The PDK used here is ASAP7 with modified .lib files: the timing, capacitance and power values were changed, while the .lef, .gds and wire RC files are unchanged. All results below are for the modified .lib, and differ from what the original PDK gives.

$ cat src/rtl/uart_pkg.sv
// Shared constants for the UART receive path: default byte width, FIFO pointer sizing,
// and the width of the optional dropped-byte counter.
package uart_pkg;

  localparam int unsigned UART_WIDTH = 8;
  localparam int unsigned DROP_CNT_W = 8;

  // Pointer width for a power-of-two FIFO depth
  function automatic int unsigned fifo_ptr_w(input int unsigned depth);
    return $clog2(depth);
  endfunction

endpackage

$ cat src/rtl/uart_fifo_mem.sv
// DEPTH x WIDTH register array: one synchronous write port and one combinational read port.
// The storage is deliberately not reset.
module uart_fifo_mem
  import uart_pkg::*;
#(
  parameter int unsigned WIDTH = UART_WIDTH,
  parameter int unsigned DEPTH = 16
) (
  input  logic                         clk,
  input  logic                         we,
  input  logic [fifo_ptr_w(DEPTH)-1:0] waddr,
  input  logic [WIDTH-1:0]             wdata,
  input  logic [fifo_ptr_w(DEPTH)-1:0] raddr,
  output logic [WIDTH-1:0]             rdata
);

  logic [WIDTH-1:0] mem_q [DEPTH];

  always_ff @(posedge clk) begin
    if (we) begin
      mem_q[waddr] <= wdata;
    end
  end

  assign rdata = mem_q[raddr];

endmodule

$ cat src/rtl/uart_rx_fifo.sv
// First-word-fall-through receive byte FIFO behind the UART receiver, with level flags and a
// sticky overflow flag. Define UART_RX_FIFO_DROP_CNT_EN to add the saturating drop_cnt output.
module uart_rx_fifo
  import uart_pkg::*;
#(
  parameter int unsigned WIDTH        = UART_WIDTH,
  parameter int unsigned DEPTH        = 16,
  parameter int unsigned AFULL_THRESH = 12
) (
  input  logic                       clk,
  input  logic                       reset,
  input  logic [WIDTH-1:0]           wr_data,
  input  logic                       wr_valid,
  output logic [WIDTH-1:0]           rd_data,
  output logic                       rd_valid,
  input  logic                       rd_ready,
  output logic [fifo_ptr_w(DEPTH):0] count,
  output logic                       full,
  output logic                       almost_full,
  output logic                       overflow,
  input  logic                       ovf_clr
`ifdef UART_RX_FIFO_DROP_CNT_EN
  ,
  output logic [DROP_CNT_W-1:0]      drop_cnt
`endif
);

  localparam int unsigned PW = fifo_ptr_w(DEPTH);
  localparam int unsigned CW = PW + 1;

  logic [PW-1:0]    wr_ptr_q, wr_ptr_d;
  logic [PW-1:0]    rd_ptr_q, rd_ptr_d;
  logic [CW-1:0]    count_q, count_d;
  logic             overflow_q, overflow_d;
  logic             push, pop, drop;
  logic [WIDTH-1:0] mem_rdata;

  // Status decoded from the registered count only
  assign rd_valid    = (count_q != '0);
  assign full        = (count_q == CW'(DEPTH));
  assign almost_full = (count_q >= CW'(AFULL_THRESH));
  assign count       = count_q;
  assign overflow    = overflow_q;
  assign rd_data     = rd_valid ? mem_rdata : '0;

  // A write into a full FIFO is still accepted when the head leaves in the same cycle
  assign pop  = rd_valid & rd_ready;
  assign push = wr_valid & (~full | pop);
  assign drop = wr_valid & full & ~pop;

  always_comb begin
    wr_ptr_d   = wr_ptr_q;
    rd_ptr_d   = rd_ptr_q;
    count_d    = count_q;
    overflow_d = drop | (overflow_q & ~ovf_clr);
    if (push) wr_ptr_d = wr_ptr_q + PW'(1);
    if (pop)  rd_ptr_d = rd_ptr_q + PW'(1);
    if (push && !pop) begin
      count_d = count_q + CW'(1);
    end else if (pop && !push) begin
      count_d = count_q - CW'(1);
    end
  end

  always_ff @(posedge clk or negedge reset) begin
    if (!reset) begin
      wr_ptr_q   <= '0;
      rd_ptr_q   <= '0;
      count_q    <= '0;
      overflow_q <= 1'b0;
    end else begin
      wr_ptr_q   <= wr_ptr_d;
      rd_ptr_q   <= rd_ptr_d;
      count_q    <= count_d;
      overflow_q <= overflow_d;
    end
  end

`ifdef UART_RX_FIFO_DROP_CNT_EN
  logic [DROP_CNT_W-1:0] drop_cnt_q, drop_cnt_d;

  // A drop in the clearing cycle restarts the count at one
  always_comb begin
    drop_cnt_d = drop_cnt_q;
    if (drop) begin
      if (ovf_clr) begin
        drop_cnt_d = DROP_CNT_W'(1);
      end else if (drop_cnt_q != '1) begin
        drop_cnt_d = drop_cnt_q + DROP_CNT_W'(1);
      end
    end else if (ovf_clr) begin
      drop_cnt_d = '0;
    end
  end

  always_ff @(posedge clk or negedge reset) begin
    if (!reset) begin
      drop_cnt_q <= '0;
    end else begin
      drop_cnt_q <= drop_cnt_d;
    end
  end

  assign drop_cnt = drop_cnt_q;
`endif

  uart_fifo_mem #(
    .WIDTH (WIDTH),
    .DEPTH (DEPTH)
  ) u_mem (
    .clk   (clk),
    .we    (push),
    .waddr (wr_ptr_q),
    .wdata (wr_data),
    .raddr (rd_ptr_q),
    .rdata (mem_rdata)
  );

endmodule

$ cat config.mk
export PLATFORM = asap7
export DESIGN_NAME = uart_rx_fifo
export DESIGN_NICKNAME = d
export VERILOG_FILES = /design/src/rtl/uart_pkg.sv /design/src/rtl/uart_fifo_mem.sv /design/src/rtl/uart_rx_fifo.sv
export SDC_FILE = /design/constraint.sdc
export NUM_CORES = 1
export LEC_CHECK = 0
export BC_NLDM_LIB_FILES = /design/modified/asap7sc7p5t_AO_RVT_FF_nldm_211120.lib /design/modified/asap7sc7p5t_INVBUF_RVT_FF_nldm_220122.lib /design/modified/asap7sc7p5t_OA_RVT_FF_nldm_211120.lib /design/modified/asap7sc7p5t_SIMPLE_RVT_FF_nldm_211120.lib /design/modified/asap7sc7p5t_SEQ_RVT_FF_nldm_220123.lib
export BUFFER_PORTS_ARGS = -buffer_cell BUFx2_ASAP7_75t_R
export CORE_ASPECT_RATIO = 1.4
export CORE_MARGIN = 2
export CORE_UTILIZATION = 40
export CORNER = BC
export DETAILED_ROUTE_END_ITERATION = 16
export PLACE_DENSITY_LB_ADDON = 0.3
export SYNTH_ARGS = -nofsm -noshare
export SYNTH_HDL_FRONTEND = slang
export SYNTH_SLANG_ARGS = --single-unit
$ cat constraint.sdc
# times in ps, capacitances in fF
create_clock -name clk -period 521 [get_ports clk]
set_input_delay 26.05 -clock clk [delete_from_list [all_inputs] [get_ports clk]]
set_output_delay 26.05 -clock clk [all_outputs]
set_load 10 [all_outputs]
$ cat asap7_excerpts/config.mk
# Excerpt of asap7/config.mk
# The design's config.mk overrides what is set with ?=.
export DONT_USE_CELLS          = *x1p*_ASAP7* *xp*_ASAP7*
export DONT_USE_CELLS          += SDF* ICG*
export IO_PLACER_H             ?= M4
export IO_PLACER_V             ?= M5
export PLACE_DENSITY ?= 0.60
export MIN_ROUTING_LAYER       ?= M2
export MIN_CLK_ROUTING_LAYER   ?= M4
export MAX_ROUTING_LAYER       ?= M7
$ cat asap7_excerpts/tech.lef
# Excerpt of asap7/lef/asap7_tech_1x_201209.lef
LAYER M1
  TYPE ROUTING ;
  DIRECTION VERTICAL ;
  PITCH 0.036 ;
  WIDTH 0.018 ;
END M1
LAYER M2
  TYPE ROUTING ;
  DIRECTION HORIZONTAL ;
  WIDTH 0.018 ;
  PITCH 0.045 0.036 ;
END M2
LAYER M3
  TYPE ROUTING ;
  DIRECTION VERTICAL ;
  PITCH 0.036 ;
  WIDTH 0.018 ;
END M3
LAYER M4
  TYPE ROUTING ;
  DIRECTION HORIZONTAL ;
  PITCH 0.048 ;
  WIDTH 0.024 ;
END M4
LAYER M5
  TYPE ROUTING ;
  DIRECTION VERTICAL ;
  PITCH 0.048 ;
  WIDTH 0.024 ;
END M5
LAYER M6
  TYPE ROUTING ;
  DIRECTION HORIZONTAL ;
  PITCH 0.064 ;
  WIDTH 0.032 ;
END M6
LAYER M7
  TYPE ROUTING ;
  DIRECTION VERTICAL ;
  PITCH 0.064 ;
  WIDTH 0.032 ;
  TYPE ROUTING ;
  DIRECTION VERTICAL ;
END M7
# Excerpt of asap7/lef/asap7sc7p5t_28_R_1x_220121a.lef
SITE asap7sc7p5t
  CLASS CORE ;
  SIZE 0.054 BY 0.270 ;
END asap7sc7p5t
$ cat asap7_excerpts/setRC.tcl
# Excerpt of asap7/setRC.tcl
# Resistance in kohm and capacitance in fF, per um of wire. Final timing uses extracted values instead.
set_layer_rc -layer M2 -resistance 4.62311E-02 -capacitance 1.84542E-01
set_layer_rc -layer M3 -resistance 3.63251E-02 -capacitance 1.53955E-01
set_layer_rc -layer M4 -resistance 2.03083E-02 -capacitance 1.89434E-01
set_layer_rc -layer M5 -resistance 1.93005E-02 -capacitance 1.71593E-01
set_layer_rc -layer M6 -resistance 1.18619E-02 -capacitance 1.76146E-01
set_layer_rc -layer M7 -resistance 1.25311E-02 -capacitance 1.47030E-01
set_wire_rc -signal -resistance 3.23151E-02 -capacitance 1.73323E-01
set_wire_rc -clock -resistance 5.13971E-02 -capacitance 1.44549E-01
$ cat asap7_excerpts/modified/cells.lib
/* modified .lib: these are not the original PDK's values */
/* An excerpt, not the whole library; the values are the modified ones that the flow read. Cells:
   for some kinds of gate, the type with the most total area after synthesis (run 1). It also covers
   part of the worst setup path after synthesis (run 1). Delay tables are given for some arcs of
   that path, cut to the rows and columns near its slews and loads. Where several tables fit an
   arc's edges, the slowest sets its delay; tables that set no delay on this path are left out. The
   other tables are samples, cut to their first index points. Units and nominal conditions, the same
   in each file, are given once. Everything else is left out. */
/* /design/modified/asap7sc7p5t_AO_RVT_FF_nldm_211120.lib (modified) */
library (asap7sc7p5t_AO_RVT_FF_nldm_211120) {
  delay_model : table_lookup;
  capacitive_load_unit (1,ff);
  leakage_power_unit : "1pW";
  time_unit : "1ps";
  voltage_unit : "1V";
  nom_voltage : 0.77;
  lu_table_template (delay_template_7x7_x1) {
    variable_1 : input_net_transition;
    variable_2 : total_output_net_capacitance;
  }
  power_lut_template (power_template_7x7_x1) {
    variable_1 : input_transition_time;
    variable_2 : total_output_net_capacitance;
  }
  cell (AO21x1_ASAP7_75t_R) {
    area : 0.08748;
    leakage_power () {
      value : 41.8277;
    }
    pin (Y) {
      direction : output;
      function : "(A1 * A2) + (B)";
      timing () {
        related_pin : "B";
        timing_sense : positive_unate;
        timing_type : combinational;
        when : "(!A1 * A2)";
        cell_rise (delay_template_7x7_x1) {
          index_1 ("5, 10, 20");
          index_2 ("0.72, 1.44, 2.88");
          values ( \
            "9.20527, 11.1052, 14.5921", \
            "10.5303, 12.4052, 15.9031", \
            "12.4184, 14.3321, 17.8649" \
          );
        }
      }
      internal_power () {
        related_pin : "B";
        when : "(!A1 * !A2)";
        rise_power (power_template_7x7_x1) {
          index_1 ("5, 10, 20");
          index_2 ("0.72, 1.44");
          values ( \
            "0.100896, 0.105643", \
            "0.0960514, 0.0999572", \
            "0.0932148, 0.0967553" \
          );
        }
      }
    }
    pin (A1) {
      direction : input;
      capacitance : 0.657208;
    }
    pin (A2) {
      direction : input;
      capacitance : 0.672223;
    }
    pin (B) {
      direction : input;
      capacitance : 0.672531;
    }
  }
}
/* /design/modified/asap7sc7p5t_INVBUF_RVT_FF_nldm_220122.lib (modified) */
library (asap7sc7p5t_INVBUF_RVT_FF_nldm_211120) {
  lu_table_template (delay_template_7x7_x1) {
    variable_1 : input_net_transition;
    variable_2 : total_output_net_capacitance;
  }
  cell (BUFx2_ASAP7_75t_R) {
    area : 0.0729;
    leakage_power () {
      value : 62.6246;
    }
    pin (Y) {
      direction : output;
      function : "A";
    }
    pin (A) {
      direction : input;
      capacitance : 0.623205;
    }
  }
  cell (BUFx3_ASAP7_75t_R) {
    area : 0.08748;
    pin (Y) {
      direction : output;
      function : "A";
      timing () {
        related_pin : "A";
        timing_sense : positive_unate;
        timing_type : combinational;
        cell_rise (delay_template_7x7_x1) {
          index_1 ("5, 10, 20");
          index_2 ("5.76, 11.52");
          values ( \
            "9.53941, 12.6751", \
            "10.422, 13.5532", \
            "12.0327, 15.1385" \
          );
        }
      }
    }
    pin (A) {
      direction : input;
      capacitance : 0.748994;
    }
  }
  cell (INVx1_ASAP7_75t_R) {
    area : 0.04374;
    leakage_power () {
      value : 24.136;
    }
    pin (Y) {
      direction : output;
      function : "!A";
      timing () {
        related_pin : "A";
        timing_sense : negative_unate;
        timing_type : combinational;
        cell_rise (delay_template_7x7_x1) {
          index_1 ("10, 20, 40, 80");
          index_2 ("0.72, 1.44");
          values ( \
            "4.16623, 5.52662", \
            "5.47239, 7.2794", \
            "7.29704, 9.69331", \
            "9.80778, 13.0978" \
          );
        }
      }
    }
    pin (A) {
      direction : input;
      capacitance : 0.998225;
    }
  }
}
/* /design/modified/asap7sc7p5t_OA_RVT_FF_nldm_211120.lib (modified) */
library (asap7sc7p5t_OA_RVT_FF_nldm_211120) {
  lu_table_template (delay_template_7x7_x1) {
    variable_1 : input_net_transition;
    variable_2 : total_output_net_capacitance;
  }
  cell (OA211x2_ASAP7_75t_R) {
    area : 0.11664;
    leakage_power () {
      value : 41.7506;
    }
    pin (Y) {
      direction : output;
      function : "(A1 * B * C) + (A2 * B * C)";
      timing () {
        related_pin : "A1";
        timing_sense : positive_unate;
        timing_type : combinational;
        cell_rise (delay_template_7x7_x1) {
          index_1 ("5, 10");
          index_2 ("1.44, 2.88");
          values ( \
            "15.4872, 17.7948", \
            "16.623, 18.854" \
          );
        }
      }
    }
    pin (A1) {
      direction : input;
      capacitance : 0.708927;
    }
    pin (A2) {
      direction : input;
      capacitance : 0.747249;
    }
    pin (B) {
      direction : input;
      capacitance : 0.572492;
    }
    pin (C) {
      direction : input;
      capacitance : 0.585912;
    }
  }
}
/* /design/modified/asap7sc7p5t_SIMPLE_RVT_FF_nldm_211120.lib (modified) */
library (asap7sc7p5t_SIMPLE_RVT_FF_nldm_250407) {
  lu_table_template (delay_template_7x7) {
    variable_1 : input_net_transition;
    variable_2 : total_output_net_capacitance;
  }
  power_lut_template (power_template_7x7) {
    variable_1 : input_transition_time;
    variable_2 : total_output_net_capacitance;
  }
  cell (AND3x1_ASAP7_75t_R) {
    area : 0.08748;
    cell_leakage_power : 30.3067;
    leakage_power () {
      value : 30.3067;
    }
    pin (Y) {
      direction : output;
      function : "(A * B * C)";
    }
    pin (A) {
      direction : input;
      capacitance : 0.718654;
    }
    pin (B) {
      direction : input;
      capacitance : 0.673692;
    }
    pin (C) {
      direction : input;
      capacitance : 0.709959;
    }
  }
  cell (AND4x1_ASAP7_75t_R) {
    area : 0.10206;
    pin (Y) {
      direction : output;
      function : "(A * B * C * D)";
      timing () {
        related_pin : "D";
        timing_sense : positive_unate;
        timing_type : combinational;
        cell_rise (delay_template_7x7) {
          index_1 ("20, 40");
          index_2 ("0.72, 1.44");
          values ( \
            "26.1908, 29.4497", \
            "27.8136, 31.1532" \
          );
        }
      }
    }
    pin (A) {
      direction : input;
      capacitance : 0.723349;
    }
    pin (B) {
      direction : input;
      capacitance : 0.675245;
    }
    pin (C) {
      direction : input;
      capacitance : 0.673322;
    }
    pin (D) {
      direction : input;
      capacitance : 0.693062;
    }
  }
  cell (FAx1_ASAP7_75t_R) {
    area : 0.20412;
    cell_leakage_power : 77.0779;
    leakage_power () {
      value : 77.0779;
    }
    pin (CON) {
      direction : output;
      function : "(!A * !B) + (!A * !CI) + (!B * !CI)";
      timing () {
        related_pin : "B";
        timing_sense : negative_unate;
        timing_type : combinational;
        when : "(A * !CI)";
        cell_fall (delay_template_7x7) {
          index_1 ("20, 40, 80");
          index_2 ("0.72, 1.44, 2.88");
          values ( \
            "14.9814, 17.79, 23.2201", \
            "18.7544, 22.3875, 28.6192", \
            "23.5316, 28.2766, 36.4157" \
          );
        }
      }
    }
    pin (SN) {
      direction : output;
      function : "(A * B * !CI) + (A * !B * CI) + (!A * B * CI) + (!A * !B * !CI)";
    }
    pin (A) {
      direction : input;
      capacitance : 2.57453;
    }
    pin (B) {
      direction : input;
      capacitance : 2.82489;
    }
    pin (CI) {
      direction : input;
      capacitance : 2.08063;
    }
  }
  cell (NAND2x1_ASAP7_75t_R) {
    area : 0.08748;
    cell_leakage_power : 26.2882;
    leakage_power () {
      value : 26.2882;
    }
    pin (Y) {
      direction : output;
      function : "(!A) + (!B)";
      timing () {
        related_pin : "B";
        timing_sense : negative_unate;
        timing_type : combinational;
        cell_fall (delay_template_7x7) {
          index_1 ("5, 10, 20");
          index_2 ("2.88, 5.76");
          values ( \
            "8.51444, 13.7069", \
            "9.8491, 15.0543", \
            "12.3032, 17.778" \
          );
        }
      }
      internal_power () {
        related_pin : "B";
        rise_power (power_template_7x7) {
          index_1 ("5, 10, 20");
          index_2 ("0.72, 1.44");
          values ( \
            "0.290071, 0.317141", \
            "0.264562, 0.288048", \
            "0.255544, 0.269594" \
          );
        }
      }
    }
    pin (A) {
      direction : input;
      capacitance : 1.06819;
    }
    pin (B) {
      direction : input;
      capacitance : 1.06974;
    }
  }
  cell (NOR2x1_ASAP7_75t_R) {
    area : 0.08748;
    cell_leakage_power : 27.5237;
    leakage_power () {
      value : 27.5237;
    }
    pin (Y) {
      direction : output;
      function : "(!A * !B)";
      timing () {
        related_pin : "A";
        timing_sense : negative_unate;
        timing_type : combinational;
        cell_rise (delay_template_7x7) {
          index_1 ("5, 10, 20");
          index_2 ("0.72, 1.44");
          values ( \
            "5.76612, 7.3715", \
            "6.80184, 8.45846", \
            "8.13618, 10.1113" \
          );
        }
      }
    }
    pin (A) {
      direction : input;
      capacitance : 1.60148;
    }
    pin (B) {
      direction : input;
      capacitance : 1.62316;
    }
  }
  cell (OR2x2_ASAP7_75t_R) {
    area : 0.08748;
    cell_leakage_power : 54.4675;
    leakage_power () {
      value : 54.4675;
    }
    pin (Y) {
      direction : output;
      function : "(A) + (B)";
      timing () {
        related_pin : "A";
        timing_sense : positive_unate;
        timing_type : combinational;
        cell_rise (delay_template_7x7) {
          index_1 ("5, 10");
          index_2 ("1.44, 2.88, 5.76");
          values ( \
            "11.7126, 13.644, 17.0487", \
            "12.9924, 14.9188, 18.3298" \
          );
        }
      }
    }
    pin (A) {
      direction : input;
      capacitance : 0.809508;
    }
    pin (B) {
      direction : input;
      capacitance : 0.806579;
    }
  }
  cell (TIEHIx1_ASAP7_75t_R) {
    area : 0.04374;
    cell_leakage_power : 0.328641;
    leakage_power () {
      value : 0.328641;
    }
    pin (H) {
      direction : output;
      function : "1";
    }
  }
  cell (XNOR2x2_ASAP7_75t_R) {
    area : 0.16038;
    cell_leakage_power : 91.0754;
    leakage_power () {
      value : 91.0754;
    }
    pin (Y) {
      direction : output;
      function : "(A * B) + (!A * !B)";
      timing () {
        related_pin : "B";
        timing_sense : non_unate;
        timing_type : combinational;
        cell_rise (delay_template_7x7) {
          index_1 ("5, 10");
          index_2 ("1.44, 2.88");
          values ( \
            "17.0355, 18.9449", \
            "18.2683, 20.1718" \
          );
        }
      }
    }
    pin (A) {
      direction : input;
      capacitance : 1.12553;
    }
    pin (B) {
      direction : input;
      capacitance : 1.05491;
    }
  }
}
/* /design/modified/asap7sc7p5t_SEQ_RVT_FF_nldm_220123.lib (modified) */
library (asap7sc7p5t_SEQ_RVT_FF_nldm_220123) {
  lu_table_template (delay_template_7x7) {
    variable_1 : input_net_transition;
    variable_2 : total_output_net_capacitance;
  }
  power_lut_template (passive_power_template_7x1) {
    variable_1 : input_transition_time;
  }
  cell (DFFASRHQNx1_ASAP7_75t_R) {
    area : 0.37908;
    pin (QN) {
      direction : output;
      function : "IQN";
      timing () {
        related_pin : "CLK";
        timing_sense : non_unate;
        timing_type : rising_edge;
        cell_rise (delay_template_7x7) {
          index_1 ("5, 10");
          index_2 ("2.88, 5.76, 11.52");
          values ( \
            "31.9507, 38.6285, 49.988", \
            "33.005, 39.6815, 51.0665" \
          );
        }
      }
    }
    pin (CLK) {
      direction : input;
      capacitance : 0.699381;
    }
    pin (D) {
      direction : input;
      capacitance : 0.866566;
    }
    pin (RESETN) {
      direction : input;
      capacitance : 1.11604;
    }
    pin (SETN) {
      direction : input;
      capacitance : 1.6186;
    }
    ff (IQN,IQNN) {
      clear : "!SETN";
      clocked_on : "CLK";
      next_state : "!D";
      preset : "!RESETN";
    }
  }
  cell (DFFHQNx1_ASAP7_75t_R) {
    area : 0.2916;
    leakage_power () {
      value : 75.349;
    }
    pin (QN) {
      direction : output;
      function : "IQN";
    }
    pin (CLK) {
      direction : input;
      capacitance : 0.725594;
      internal_power () {
        when : "(!D * !QN)";
        fall_power (passive_power_template_7x1) {
          index_1 ("5, 10");
          values ( \
            "0.664244, 0.658882" \
          );
        }
      }
    }
    pin (D) {
      direction : input;
      capacitance : 0.863676;
    }
    ff (IQN,IQNN) {
      clocked_on : "CLK";
      next_state : "!D";
    }
  }
}
The following results are with the modified .lib, not the original.
=== The excerpt's cells in the synthesized netlist (run 1) ===
{| class="wikitable"
|+ Cells by type
! cell !! count !! area (sq um)
|-
| DFFHQNx1 || 128 || 37.325
|-
| AO21x1 || 104 || 9.098
|-
| NAND2x1 || 95 || 8.311
|-
| OA211x2 || 64 || 7.465
|-
| NOR2x1 || 84 || 7.348
|-
| DFFASRHQNx1 || 14 || 5.307
|-
| INVx1 || 82 || 3.587
|-
| BUFx2 || 48 || 3.499
|-
| AND3x1 || 29 || 2.537
|-
| XNOR2x2 || 9 || 1.443
|-
| BUFx3 || 5 || 0.437
|-
| FAx1 || 1 || 0.204
|-
| OR2x2 || 2 || 0.175
|-
| AND4x1 || 1 || 0.102
|-
| TIEHIx1 || 1 || 0.044
|-
| types not in the excerpt (19) || 96 || 11.577
|-
| all cells || 763 || 98.459
|}

=== Cell delays on the worst setup path before layout (run 1) ===
No wires, ideal clock.

* Path type: register to register
* Clock arrival at the launching flip-flop: 0.0 ps

{| class="wikitable"
|+ Arcs
! cell !! pins !! edge in and out !! slew at the input (ps) !! load capacitance (fF) !! cell delay (ps) !! arrival at the output (ps)
|-
| DFFASRHQNx1 || CLK to QN || rise to rise || 0.0 || 6.97 || 40.0 || 40.0
|-
| AND4x1 || D to Y || rise to rise || 35.0 || 0.75 || 27.5 || 67.5
|-
| BUFx3 || A to Y || rise to rise || 12.3 || 7.79 || 11.9 || 79.4
|-
| NAND2x1 || B to Y || rise to fall || 11.0 || 3.91 || 12.0 || 91.3
|-
| AOI21x1 || A1 to Y || fall to rise || 20.1 || 6.50 || 22.8 || 114.1
|-
| FAx1 || B to CON || rise to fall || 38.1 || 1.65 || 22.8 || 136.9
|-
| INVx1 || A to Y || fall to rise || 28.1 || 0.72 || 6.2 || 143.1
|-
| AND3x1 || A to Y || rise to rise || 7.3 || 0.66 || 18.6 || 161.7
|-
| AO21x1 || B to Y || rise to rise || 10.4 || 1.05 || 11.5 || 173.2
|-
| XNOR2x2 || B to Y || rise to rise || 9.2 || 0.87 || 17.3 || 190.5
|}

* Arrival time: 190.5 ps
* Data required time: 510.9 ps
* Slack: 320.4 ps

The following results are with the modified .lib, not the original.
==> summary.txt, run 1 <==
Logic synthesis
  • Sequential area share after synthesis: 0.433
  • Mapped Cells: about 760
  • Post-Syn Area: slightly below 100 µm²
  • Synth warn: 1
  • Post-Syn Area per Cell: between 0.1 and 0.15 µm²
  • Flops & latches, synth: 142
  • Count of cell types in the netlist: 34

Worst setup path
  • Setup crit end kind: output port
  • R2r startpoint: count[2]$_DFFE_PN0P_
  • Critical path arrival: 299 ps
  • Worst Setup Start Kind: register
  • R2r setup slk: roughly 230 ps
  • Worst r2r path cells: 5
  • Crit-path cells: INVx1 -> OA211x2 -> OA33x2 -> AND3x1 -> BUFx2
  • RR Endpoint: u_mem.mem_q[15][4]$_DFFE_PP_
  • Crit path max-delay cell type: DFFASRHQNx1
  • CP max stage delay: just over 80 ps
  • Setup CP Type: register to output port
  • Req. time, crit path: 495 ps
  • Critical-path maximum fanout: 35

Power and ir drop
  • Pwr Density: 26500 nW/µm²
  • Leakage: 30.5 nW
  • Max VDD drop: approximately 5200 µV
  • PnR Total Power: 2.80 mW

Floorplanning
  • Die area: a little under 400 µm²
  • Initial Util: 0.407
  • Num rows: 68
  • Core Area: 242 µm²
  • Die height: around 23 µm
  • Num ports: 30
  • Die Width: between 15 and 20 µm

Hold path
  • Worst Hold End: overflow$_DFF_PN0_
  • Hold path cells: 4
  • Tightest Hold Check Type: input pin to register
  • Hold Path Origin: ovf_clr

Final layout
  • Layout Utilization: 0.437
  • Area grow syn2layout: 7.29%
  • Non-Filler Instances: between 900 and 1k
  • Commonest non-fill, non-tap cell in the layout: DFFHQNx1
  • Antenna Cells: 0
  • Final Cell Area: 106 µm²
  • Most frequent cells in the layout: DFFHQNx1 (128), AO21x1 (104), NAND2x1 (95)
  • Final nets: roughly 800
  • Share of cells above drive strength 1: 0.288

Timing
  • Worst Skew: between 2 and 3 ps
  • Fmax: 3080 MHz
  • Final Hold Violating Endpoints: 0
  • Final Critical Period: 325 ps
  • Worst hold slack: around 5.4 ps
  • Setup-failing EPs final: 0
  • PnR worst setup slack: just under 200 ps
  • Setup TNS: 0 ps
  • Max-slew headroom: 0.441
  • RSZ-0062 raised after global routing: false
  • Period utilisation layout: 0.624
  • Slew Viols, Final: 0
  • Worst-Margin Slew: around 180 ps

Clock network
  • CTS tree: built
  • CTS sink cnt: 142
  • Clock Root Buffer: BUFx4
  • Maximum clock insertion buffer count: 2
  • Num CTS Buffers: 17
  • Post_cts resized: 0
  • Skew-Pair Late Insertion Delay: approximately 37 ps
  • Reg clk slew, reported paths: 8 ps
  • H-tree depth: 4

Placement
  • Placed wire-length estimate: about 1300 µm
  • Placed Instance Area: between 100 and 150 µm²
  • Placement Setup Slack: roughly 230 ps
  • Cells after DPL: just under 900
  • Final GP Congestion: roughly 0.57
  • Port Buffers: 29

Route
  • Antenna viol nets, final: 0
  • Detailed-route via count: roughly 6.4k
  • Drt via density: about 7
  • Initial DRC Count: ~160
  • Router iterations before antenna repair: 4
  • Final WL: 1920 µm
  • Routed WL per cell: 2.08 µm
  • DR DRC count: 0

Global route
  • GRT Residual Overflow: 0
  • First-pass GRT wire length: about 3000 µm
  • Pin count of the biggest net entering global routing: 60
  • Vias in the first global route: 5709
  • Gr usage total: 0.0604
  • M4 Usage GRT: 0.0189
  • M3 Track Usage GR: 0.126
  • GR Util M2: 0.132
  • GR peak layer: M2

Run status
  • Status: completed

Flow run
  • Max Cap Viol: 0
==> cells in the mapped netlist (all sizes together) <==
| cell type | number | area share |
|---|---|---|
| NAND3 | 1 | 0.0016 |
| NOR2 | 84 | 0.075 |
| DFFHQN | 128 | 0.38 |
| FA | 1 | 0.0021 |
| AO21 | 114 | 0.10 |
| AND2 | 14 | 0.017 |
| AOI21 | 1 | 0.0012 |
| OA21 | 37 | 0.038 |
| BUF | 57 | 0.047 |
| OR4 | 1 | 0.0012 |
| INV | 82 | 0.036 |
| OAI21 | 1 | 0.0012 |
| OR2 | 3 | 0.0030 |
| NAND2 | 96 | 0.086 |
| XNOR2 | 9 | 0.015 |
| AOI211 | 4 | 0.0071 |
| OA211 | 64 | 0.076 |
| TIEHI | 1 | 0.00044 |
| MAJ | 1 | 0.0013 |
| DFFASRHQN | 14 | 0.054 |
| AND3 | 29 | 0.026 |
| OAI22 | 1 | 0.0015 |
| OR3 | 1 | 0.00089 |
| AND4 | 2 | 0.0022 |
| OA33 | 16 | 0.024 |
| XOR2 | 1 | 0.0016 |
==> cell type report <==
class                           count  area (µm²)
Tap cell                          136        3.97
Inverter                           82        3.59
Tie cell                           14       0.612
Fill cell                        1237         136
Clock buffer                       20        3.62
Clock inverter                     12       0.875
Timing Repair Buffer               37        2.78
Sequential cell                   142        42.6
Multi-Input combinational cell    481        47.6
==> where the power goes <==
part	switching, mW	leakage [nW]	internal (mW)	total (mW)
Combinational	0.678	17.2	0.710	1.39
Sequential	0.240	10.5	0.740	0.980
Clock	0.215	2.87	0.218	0.432
Total	1.13	30.5	1.67	2.80
==> worst max-delay path by stage <==
stage / from / end / slack [ps] / cells past startpoint
6_report: rd_ptr_q[2]$_DFFE_PN0P_ / rd_data[4] / 196 / 5
5_1_grt: rd_ptr_q[2]$_DFFE_PN0P_ / rd_data[4] / 182 / 5
4_1_cts: rd_ptr_q[2]$_DFFE_PN0P_ / rd_data[4] / 202 / 5
3_5_place_dp: count[2]$_DFFE_PN0P_ / u_mem.mem_q[15][4]$_DFFE_PP_ / 232 / 5
3_3_place_gp: count[2]$_DFFE_PN0P_ / u_mem.mem_q[15][4]$_DFFE_PP_ / 234 / 5
2_1_floorplan: count[2]$_DFFE_PN0P_ / count[3]$_DFFE_PN0P_ / 320 / 9
==> logic make-up (layout without fill, tap and decap cells) <==
| group | count (synthesis) | in the layout | synth area share |
|---|---|---|---|
| compound gates | 238 | 238 | 0.252 |
| other cells | 1 | 14 | 0.000444 |
| buf+inv | 139 | 151 | 0.0835 |
| flops | 142 | 142 | 0.433 |
| simple gates | 231 | 231 | 0.212 |
| fa+ha+maj | 2 | 2 | 0.00341 |
| xor+xnor | 10 | 10 | 0.0163 |
==> timing repair <==
item / CTS / global route
endpoints found under the hold margin: 15 / 6
hold buffers: 5 / 1
setup buffers: 0 / 0
==> critical path: cells and delay by family, from the launching register on <==
kind,cells,cell delay [ps]
compound gates,2,67
flops,1,82
simple gates,1,18
buf+inv,2,75
==> layer usage <==
| layer | vias to the layer above | wire length [µm] |
|---|---|---|
| M1 | 2561 | - |
| M2 | 3585 | 795 |
| M3 | 240 | 979 |
| M4 | 28 | 117 |
| M5 | 0 | 30 |
| M6 | 0 | 0 |
| M7 | - | 0 |
==> state kept, by name, indices dropped and copies added, names as in the netlist <==
| signal | count |
|---|---|
| overflow | 1 |
| count | 5 |
| u_mem.mem_q | 128 |
| rd_ptr_q | 4 |
| wr_ptr_q | 4 |
Note: power is estimated with default switching activity, not from simulation.
==> run 2: changes to the inputs <==
Clock period 521 ps to 280 ps, I/O delays scaled along.
The following results are with the modified .lib, not the original.
==> run 2 against run 1 <==
  * Final area is 2.1% higher
  * Sequential power is 81% higher
  * First-iteration DRC count is 21% higher
  * Power is 88% higher
  * Utilization is 0.90 points higher
  * Global-route usage hardly changed
  * Clock skew is 1.0 ps higher
  * Non-clock buffer count is 24 higher
  * Largest cell class unchanged
  * Largest power group unchanged
==> summary.txt, run 2 (synthesized netlist as in run 1, its figures left out) <==
Run status
  • Status: completed (unchanged)

Global route
  • Pin count of the biggest net entering global routing: 43 (was 60)
  • First-pass GRT wire length: 3000 µm (was 2990 µm)
  • Gr usage total: 0.0600 (was 0.0604)
  • GRT Residual Overflow: 0 (unchanged)
  • Vias in the first global route: 5791 (was 5709)

Floorplanning
  • Initial Util: 0.407 (unchanged)
  • Num ports: 30 (unchanged)
  • Die Width: 17.3 µm (unchanged)
  • Die area: 389 µm² (unchanged)
  • Die height: 22.6 µm (unchanged)
  • Num rows: 68 (unchanged)
  • Core Area: 242 µm² (unchanged)

Final layout
  • Area grow syn2layout: 9.49% (was 7.29%)
  • Final Cell Area: 108 µm² (was 106 µm²)
  • Largest Register: u_mem.mem_q (unchanged)
  • Commonest non-fill, non-tap cell in the layout: DFFHQNx1 (unchanged)
  • Most frequent cells in the layout: DFFHQNx1 (128), AO21x1 (104), NAND2x1 (95) (unchanged)
  • Non-Filler Instances: 948 (was 924)
  • Fillers: 1229 (was 1237)
  • Layout Utilization: 0.446 (was 0.437)
  • Final nets: 813 (was 789)
  • Max FFs per register: 128 (unchanged)
  • Antenna Cells: 0 (unchanged)
  • Share of cells above drive strength 1: 0.309 (was 0.288)

Worst setup path
  • Setup CP Type: register to register (was register to output port)
  • Sum of buffers and inverters on the critical path: 1 (was 2)
  • Worst Setup Start Kind: register (unchanged)
  • Crit path max-delay cell type: AND4x1 (was DFFASRHQNx1)
  • Crit-path cells: AND4x1 -> OR2x4 -> AOI21x1 -> FAx1 -> INVx1 -> AND3x1 -> AO21x1 -> XNOR2x2 (was INVx1 -> OA211x2 -> OA33x2 -> AND3x1 -> BUFx2)
  • Critical-path maximum fanout: 9 (was 35)
  • R2r startpoint: count[1]$_DFFE_PN0P_ (was count[2]$_DFFE_PN0P_)
  • Critical path arrival: 254 ps (was 299 ps)
  • Setup crit end kind: register (was output port)
  • Worst setup path startpoint: count[1]$_DFFE_PN0P_ (was rd_ptr_q[2]$_DFFE_PN0P_)
  • Crit path max-delay family: simple AND/OR/NAND/NOR gates (was flip-flops)
  • CP max stage delay: 55 ps (was 82 ps)
  • Req. time, crit path: 306 ps (was 495 ps)

Timing
  • Setup-failing EPs final: 0 (unchanged)
  • Final Hold Violating Endpoints: 0 (unchanged)
  • Setup TNS: 0 ps (unchanged)
  • Max-slew headroom: 0.695 (was 0.441)
  • Slew Viols, Final: 0 (unchanged)
  • RSZ-0062 raised after global routing: false (unchanged)
  • Worst hold slack: 3.57 ps (was 5.38 ps)
  • Worst Skew: 3.79 ps (was 2.76 ps)
  • Final Critical Period: 228 ps
  • Fmax: approximately 4400 MHz
  • Worst-Margin Slew: 97.7 ps (was 179 ps)
  • Period utilisation layout: 0.816
  • PnR worst setup slack: 51.6 ps (was 196 ps)

Route
  • Final WL: 1940 µm (was 1920 µm)
  • Drt via density: 6.94 (about the same)
  • Routed length on M2: 800 µm (was 795 µm)
  • Router iterations before antenna repair: 4 (unchanged)
  • Initial DRC Count: 188 (was 156)
  • Max Used Layer: M5 (unchanged)
  • M3 wire length: 984 µm (was 979 µm)
  • Antenna viol nets, final: 0 (unchanged)
  • M4 routed WL: 123 µm (was 117 µm)
  • Routed WL per cell: 2.05 µm (was 2.08 µm)
  • Detailed-route via count: 6578 (was 6414)
  • DR DRC count: 0 (unchanged)

Clock network
  • Reg clk slew, reported paths: 10 ps (was 8 ps)
  • CTS sink cnt: 142 (unchanged)
  • Clock Root Buffer: BUFx4 (unchanged)
  • H-tree depth: 4 (unchanged)
  • CTS tree: built (unchanged)
  • Post_cts resized: 0 (unchanged)
  • Num CTS Buffers: 17 (unchanged)
  • Skew-Pair Late Insertion Delay: 37 ps (about the same)
  • Maximum clock insertion buffer count: 2 (unchanged)

Placement
  • Placed wire-length estimate: 1310 µm (was 1300 µm)
  • Cells after DPL: 899 (was 886)
  • Placement Setup Slack: 52.2 ps (was 232 ps)
  • Placed Instance Area: 102 µm² (was 101 µm²)
  • Final GP Congestion: 0.564 (was 0.567)
  • Port Buffers: 29 (unchanged)

Power and ir drop
  • Max VDD drop: 11700 µV (was 5180 µV)
  • PnR Total Power: 5.27 mW (was 2.80 mW)
  • Pwr Density: 48900 nW/µm² (was 26500 nW/µm²)
  • Leakage: 31.9 nW (was 30.5 nW)

Flow run
  • Max Cap Viol: 0 (unchanged)

Hold path
  • Tightest Hold Check Type: input pin to register (unchanged)
  • Hold Path Origin: wr_data[1] (was ovf_clr)
run 2: changes by cell type in the layout (fill, tap and decap cells not counted):
cell   before  now
BUFx3       3   16
BUFx2      36   46
INVx2       5    0
INVx5       1    4
INVx4       3    5
BUFx5       0    1
run 2: metal layers:
layer,up-vias,track usage
M1,2610,-
M2,3689,0.133
M3,248,0.124
M4,31,0.0179
M5,0,0.0146
M6,0,0
M7,-,0
run 2: path summary, 6_finish.rpt:
path,end,slack (ps),cells after the start
setup / recovery,count[3]$_DFFE_PN0P_,52,8
hold / removal,u_mem.mem_q[0][1]$_DFFE_PP_,4,3
hold reg to reg,u_mem.mem_q[13][4]$_DFFE_PP_,34,2
min in group asynchronous,overflow$_DFF_PN0_,5,5
setup reg to reg,count[3]$_DFFE_PN0P_,52,8
max in group asynchronous,rd_ptr_q[1]$_DFFE_PN0P_,261,5
run 2: layout make-up:
| class | count | area, µm² | area share |
|---|---|---|---|
| Multi-Input combinational cell | 481 | 47.6 | 0.441 |
| Sequential cell | 142 | 42.6 | 0.395 |
| Timing Repair Buffer | 61 | 4.72 | 0.0438 |
| Tap cell | 136 | 3.97 | 0.0368 |
| Clock buffer | 20 | 3.66 | 0.0339 |
| Inverter | 82 | 3.59 | 0.0333 |
| Clock inverter | 12 | 1.06 | 0.00987 |
| Tie cell | 14 | 0.612 | 0.00568 |
run 2: worst reg2reg max path: stages, from the launching register on:
cell	delay, ps
DFFASRHQNx1	40
AND4x1	55
OR2x4	27
AOI21x1	17
FAx1	27
INVx1	6
AND3x1	13
AO21x1	15
XNOR2x2	17
run 2: timing repair:
action / 4_1_cts / 5_1_grt
endpoints found under the hold margin: 60 / 0
hold buffers: 17 / 0
setup buffers: 0 / 0
run 2: report_power, final:
group | internal (mW) | switching, mW
logic | 1.33 | 1.32
registers | 1.38 | 0.393
clock network | 0.418 | 0.429
total | 3.12 | 2.15
==> run 3: changes to the inputs <==
Settings changed: ABC_AREA set to 1.
Clock period 280 ps to 230 ps, I/O delays scaled along.
The following results are with the modified .lib, not the original.
==> run 3 against run 2 <==
  * Setup slack lost 35 ps
  * Via count shrank 1.4%
  * Count of clock-buffer cells in the layout unchanged
  * Worst hold slack lost 0.93 ps
  * Power rose by 8.8%
  * Highest routed layer unchanged
  * Combinational power up 7%
  * Utilization grew 0.55 points
  * Final area is 2.1% higher
  * Sequential cell count unchanged
  * Largest cell class unchanged
==> summary.txt, run 3 <==
Run status
  • Status: completed (unchanged)

Worst setup path
  • Setup crit end kind: output port (was register)
  • R2r startpoint: count[2]$_DFFE_PN0P_ (was count[1]$_DFFE_PN0P_)
  • RR Endpoint: count[3]$_DFFE_PN0P_ (unchanged)
  • Critical-path maximum fanout: 33 (was 9)
  • Setup CP Type: register to output port (was register to register)
  • Critical path arrival: 202 ps (was 254 ps)
  • Req. time, crit path: 219 ps (was 306 ps)
  • Worst r2r path cells: 10 (was 8)
  • R2r setup slk: 19 ps (was 52 ps)
  • Worst Setup Start Kind: register (unchanged)

Floorplanning
  • Die Width: 17.4 µm (was 17.3 µm)
  • Die height: 22.7 µm (was 22.6 µm)
  • Die area: 394 µm² (was 389 µm²)
  • Num rows: 68 (unchanged)
  • Core Area: 244 µm² (was 242 µm²)
  • Initial Util: 0.409 (was 0.407)
  • Num ports: 30 (unchanged)

Global route
  • Gr usage total: 0.0628 (was 0.0600)
  • First-pass GRT wire length: 3100 µm (was 3000 µm)
  • Vias in the first global route: 5728 (was 5791)
  • GRT Residual Overflow: 0 (unchanged)
  • Pin count of the biggest net entering global routing: 34 (was 43)

Route
  • Routed WL per cell: 2.06 µm (was 2.05 µm)
  • Drt via density: 6.62 (was 6.94)
  • Initial DRC Count: 157 (was 188)
  • M3 wire length: 1020 µm (was 984 µm)
  • Final WL: 2020 µm (was 1940 µm)
  • Antenna viol nets, final: 0 (unchanged)
  • Router iterations before antenna repair: 4 (unchanged)
  • M4 routed WL: 105 µm (was 123 µm)
  • DR DRC count: 0 (unchanged)
  • Max Used Layer: M5 (unchanged)
  • Detailed-route via count: 6487 (was 6578)
  • Routed length on M2: 846 µm (was 800 µm)

Logic synthesis
  • Post-synth top cells: DFFHQNx1 (128), AO21x1 (124), INVx1 (115), NOR2x1 (78), OA21x2 (77) (was DFFHQNx1 (128), AO21x1 (104), NAND2x1 (95), NOR2x1 (84), INVx1 (82))
  • Post-Syn Area per Cell: 0.129 µm² (about the same)
  • Dominant cells by area after synthesis: DFFHQNx1 (37%), AO21x1 (11%), OA21x2 (7.9%), NOR2x1 (6.8%), NAND2x1 (6.2%) (was DFFHQNx1 (38%), AO21x1 (9.2%), NAND2x1 (8.4%), OA211x2 (7.6%), NOR2x1 (7.5%))
  • Synth Flop Type: DFFHQNx1 (unchanged)
  • Count of cell types in the netlist: 29 (was 34)
  • Count leader, synth: DFFHQNx1 (unchanged)
  • FFs w/ async S/R, synth: 0.0986 (unchanged)
  • Synth top area share: 0.374 (was 0.379)
  • Synth warn: 1 (unchanged)
  • Yosys top cell by area: DFFHQNx1 (unchanged)
  • Mapped Cells: 773 (was 763)
  • Post-Syn Area: 99.8 µm² (was 98.5 µm²)
  • Sequential area share after synthesis: 0.427 (was 0.433)
  • Flops & latches, synth: 142 (unchanged)

Power and ir drop
  • Pwr Density: 52100 nW/µm² (was 48900 nW/µm²)
  • Leakage: 30.5 nW (was 31.9 nW)
  • Max VDD drop: 10700 µV (was 11700 µV)

Timing
  • Worst-Margin Slew: 87.6 ps (was 97.7 ps)
  • Max-slew headroom: 0.726 (was 0.695)
  • Worst Skew: 4.05 ps (was 3.79 ps)
  • Slew Viols, Final: 0 (unchanged)
  • Fmax: between 4000 and 5000 MHz
  • Final Hold Violating Endpoints: 0 (unchanged)
  • Setup-failing EPs final: 0 (unchanged)
  • PnR worst setup slack: 16.8 ps (was 51.6 ps)
  • Period utilisation layout: 0.927
  • Setup TNS: 0 ps (unchanged)
  • RSZ-0062 raised after global routing: false (unchanged)
  • Final Critical Period: ~210 ps

Clock network
  • Skew-Pair Late Insertion Delay: 38 ps (was 37 ps)
  • Clock Root Buffer: BUFx4 (unchanged)
  • CTS tree: built (unchanged)
  • CTS sink cnt: 142 (unchanged)
  • H-tree depth: 4 (unchanged)
  • Maximum clock insertion buffer count: 2 (unchanged)
  • Num CTS Buffers: 17 (unchanged)
  • Reg clk slew, reported paths: 9 ps (was 10 ps)

Final layout
  • Most frequent cells in the layout: DFFHQNx1 (128), AO21x1 (124), INVx1 (115) (was DFFHQNx1 (128), AO21x1 (104), NAND2x1 (95))
  • Antenna Cells: 0 (unchanged)
  • Max FFs per register: 128 (unchanged)
  • Final nets: 845 (was 813)
  • Share of cells above drive strength 1: 0.282 (was 0.309)
  • Commonest non-fill, non-tap cell in the layout: DFFHQNx1 (unchanged)
  • Largest Register: u_mem.mem_q (unchanged)
  • Area grow syn2layout: 10.2% (was 9.49%)
  • Fillers: 1243 (was 1229)

Placement
  • Port Buffers: 29 (unchanged)
  • Final GP Congestion: 0.567 (was 0.564)
  • Placement Setup Slack: 21.4 ps (was 52.2 ps)
  • Placed wire-length estimate: 1350 µm (was 1310 µm)

Flow run
  • Max Cap Viol: 0 (unchanged)

Hold path
  • Worst Hold End: u_mem.mem_q[4][7]$_DFFE_PP_ (was u_mem.mem_q[0][1]$_DFFE_PP_)
  • Hold Path Origin: wr_data[7] (was wr_data[1])
  • Tightest Hold Check Type: input pin to register (unchanged)
  • Hold path cells: 4 (was 3)
[run 3: cell count changes in the layout (fill, tap and decap cells not counted), sizes merged, moves of 10 or more]
cell,previous run,this run
AO21,114,134
OA211,64,4
INV,94,127
AOI221,0,10
BUF,81,97
AOI21,1,12
AND3,29,5
OA21,37,77
OA33,16,0
AO221,0,25
[run 3: how the worst max path moves through the flow]
stage / slack (ps) / start / cells past startpoint / to
6_report: 17 / rd_ptr_q[0]$_DFFE_PN0P_ / 10 / rd_data[6]
5_1_grt: 6 / rd_ptr_q[0]$_DFFE_PN0P_ / 10 / rd_data[6]
4_1_cts: 8 / rd_ptr_q[1]$_DFFE_PN0P_ / 7 / rd_data[0]
3_5_place_dp: 21 / count[2]$_DFFE_PN0P_ / 10 / count[3]$_DFFE_PN0P_
3_3_place_gp: 22 / count[2]$_DFFE_PN0P_ / 10 / count[3]$_DFFE_PN0P_
2_1_floorplan: 25 / count[2]$_DFFE_PN0P_ / 10 / count[3]$_DFFE_PN0P_
[run 3: report_power, final]
group / leakage, nW / switching, mW / internal (mW)
combinational: 17.1 / 1.62 / 1.22
clock: 2.98 / 0.489 / 0.518
sequential: 10.5 / 0.286 / 1.60
[run 3: metrics by stage]
step	instance area (µm²)	std cells	util	power, mW	hold slack [ps]
CTS	110	976	0.450	5.74	0.311
finish	110	980	0.451	5.74	2.64
floorplan	100	786	-	4.40	-0.164
global placement	103	916	0.422	4.72	18.1
detailed placement	103	916	0.422	4.72	18.2
global route	110	980	0.451	5.91	0.891
[run 3: cell families (layout without fill, tap and decap cells)]
logic type / after synthesis / after routing / synth area share
xor+xnor: 9 / 9 / 0.0145
buf+inv: 166 / 224 / 0.0989
simple gates: 186 / 186 / 0.177
flops: 142 / 142 / 0.427
other cells: 1 / 14 / 0.000438
fa+ha+maj: 1 / 1 / 0.00204
compound gates: 268 / 268 / 0.280
[run 3: metal layers]
metal  global-route usage  up-vias
M7                      0        -
M3                  0.131      210
M1                      -     2618
M5                 0.0175        0
M4                 0.0150       32
M6                      0        0
M2                  0.140     3627
[run 3: layout make-up]
class / count / area (µm²) / share of cell area
inverter: 115 / 5.03 / 0.0457
tap: 136 / 3.97 / 0.0360
clock buffer: 20 / 3.78 / 0.0343
clock inverter: 12 / 0.846 / 0.00769
tie: 14 / 0.612 / 0.00557
multi-input combinational: 464 / 47.3 / 0.430
timing repair buffer: 77 / 5.90 / 0.0537
sequential: 142 / 42.6 / 0.387
[run 3: critical path: stages, from the launching register on]
cell and delay, ps:
DFFASRHQNx1 29, BUFx3 13, INVx1 8, BUFx3 20, OA21x2 20, OA21x2 12, AO21x1 10, OA21x2 14
OAI21x1 6, AOI21x1 8, BUFx2 15
[run 3: what timing repair did]
item,4_1_cts,5_1_grt
setup buffers,0,4
gates resized for setup,0,0
hold buffers,28,0
endpoints found under the setup margin,0,1
hold endpoints to repair,72,0
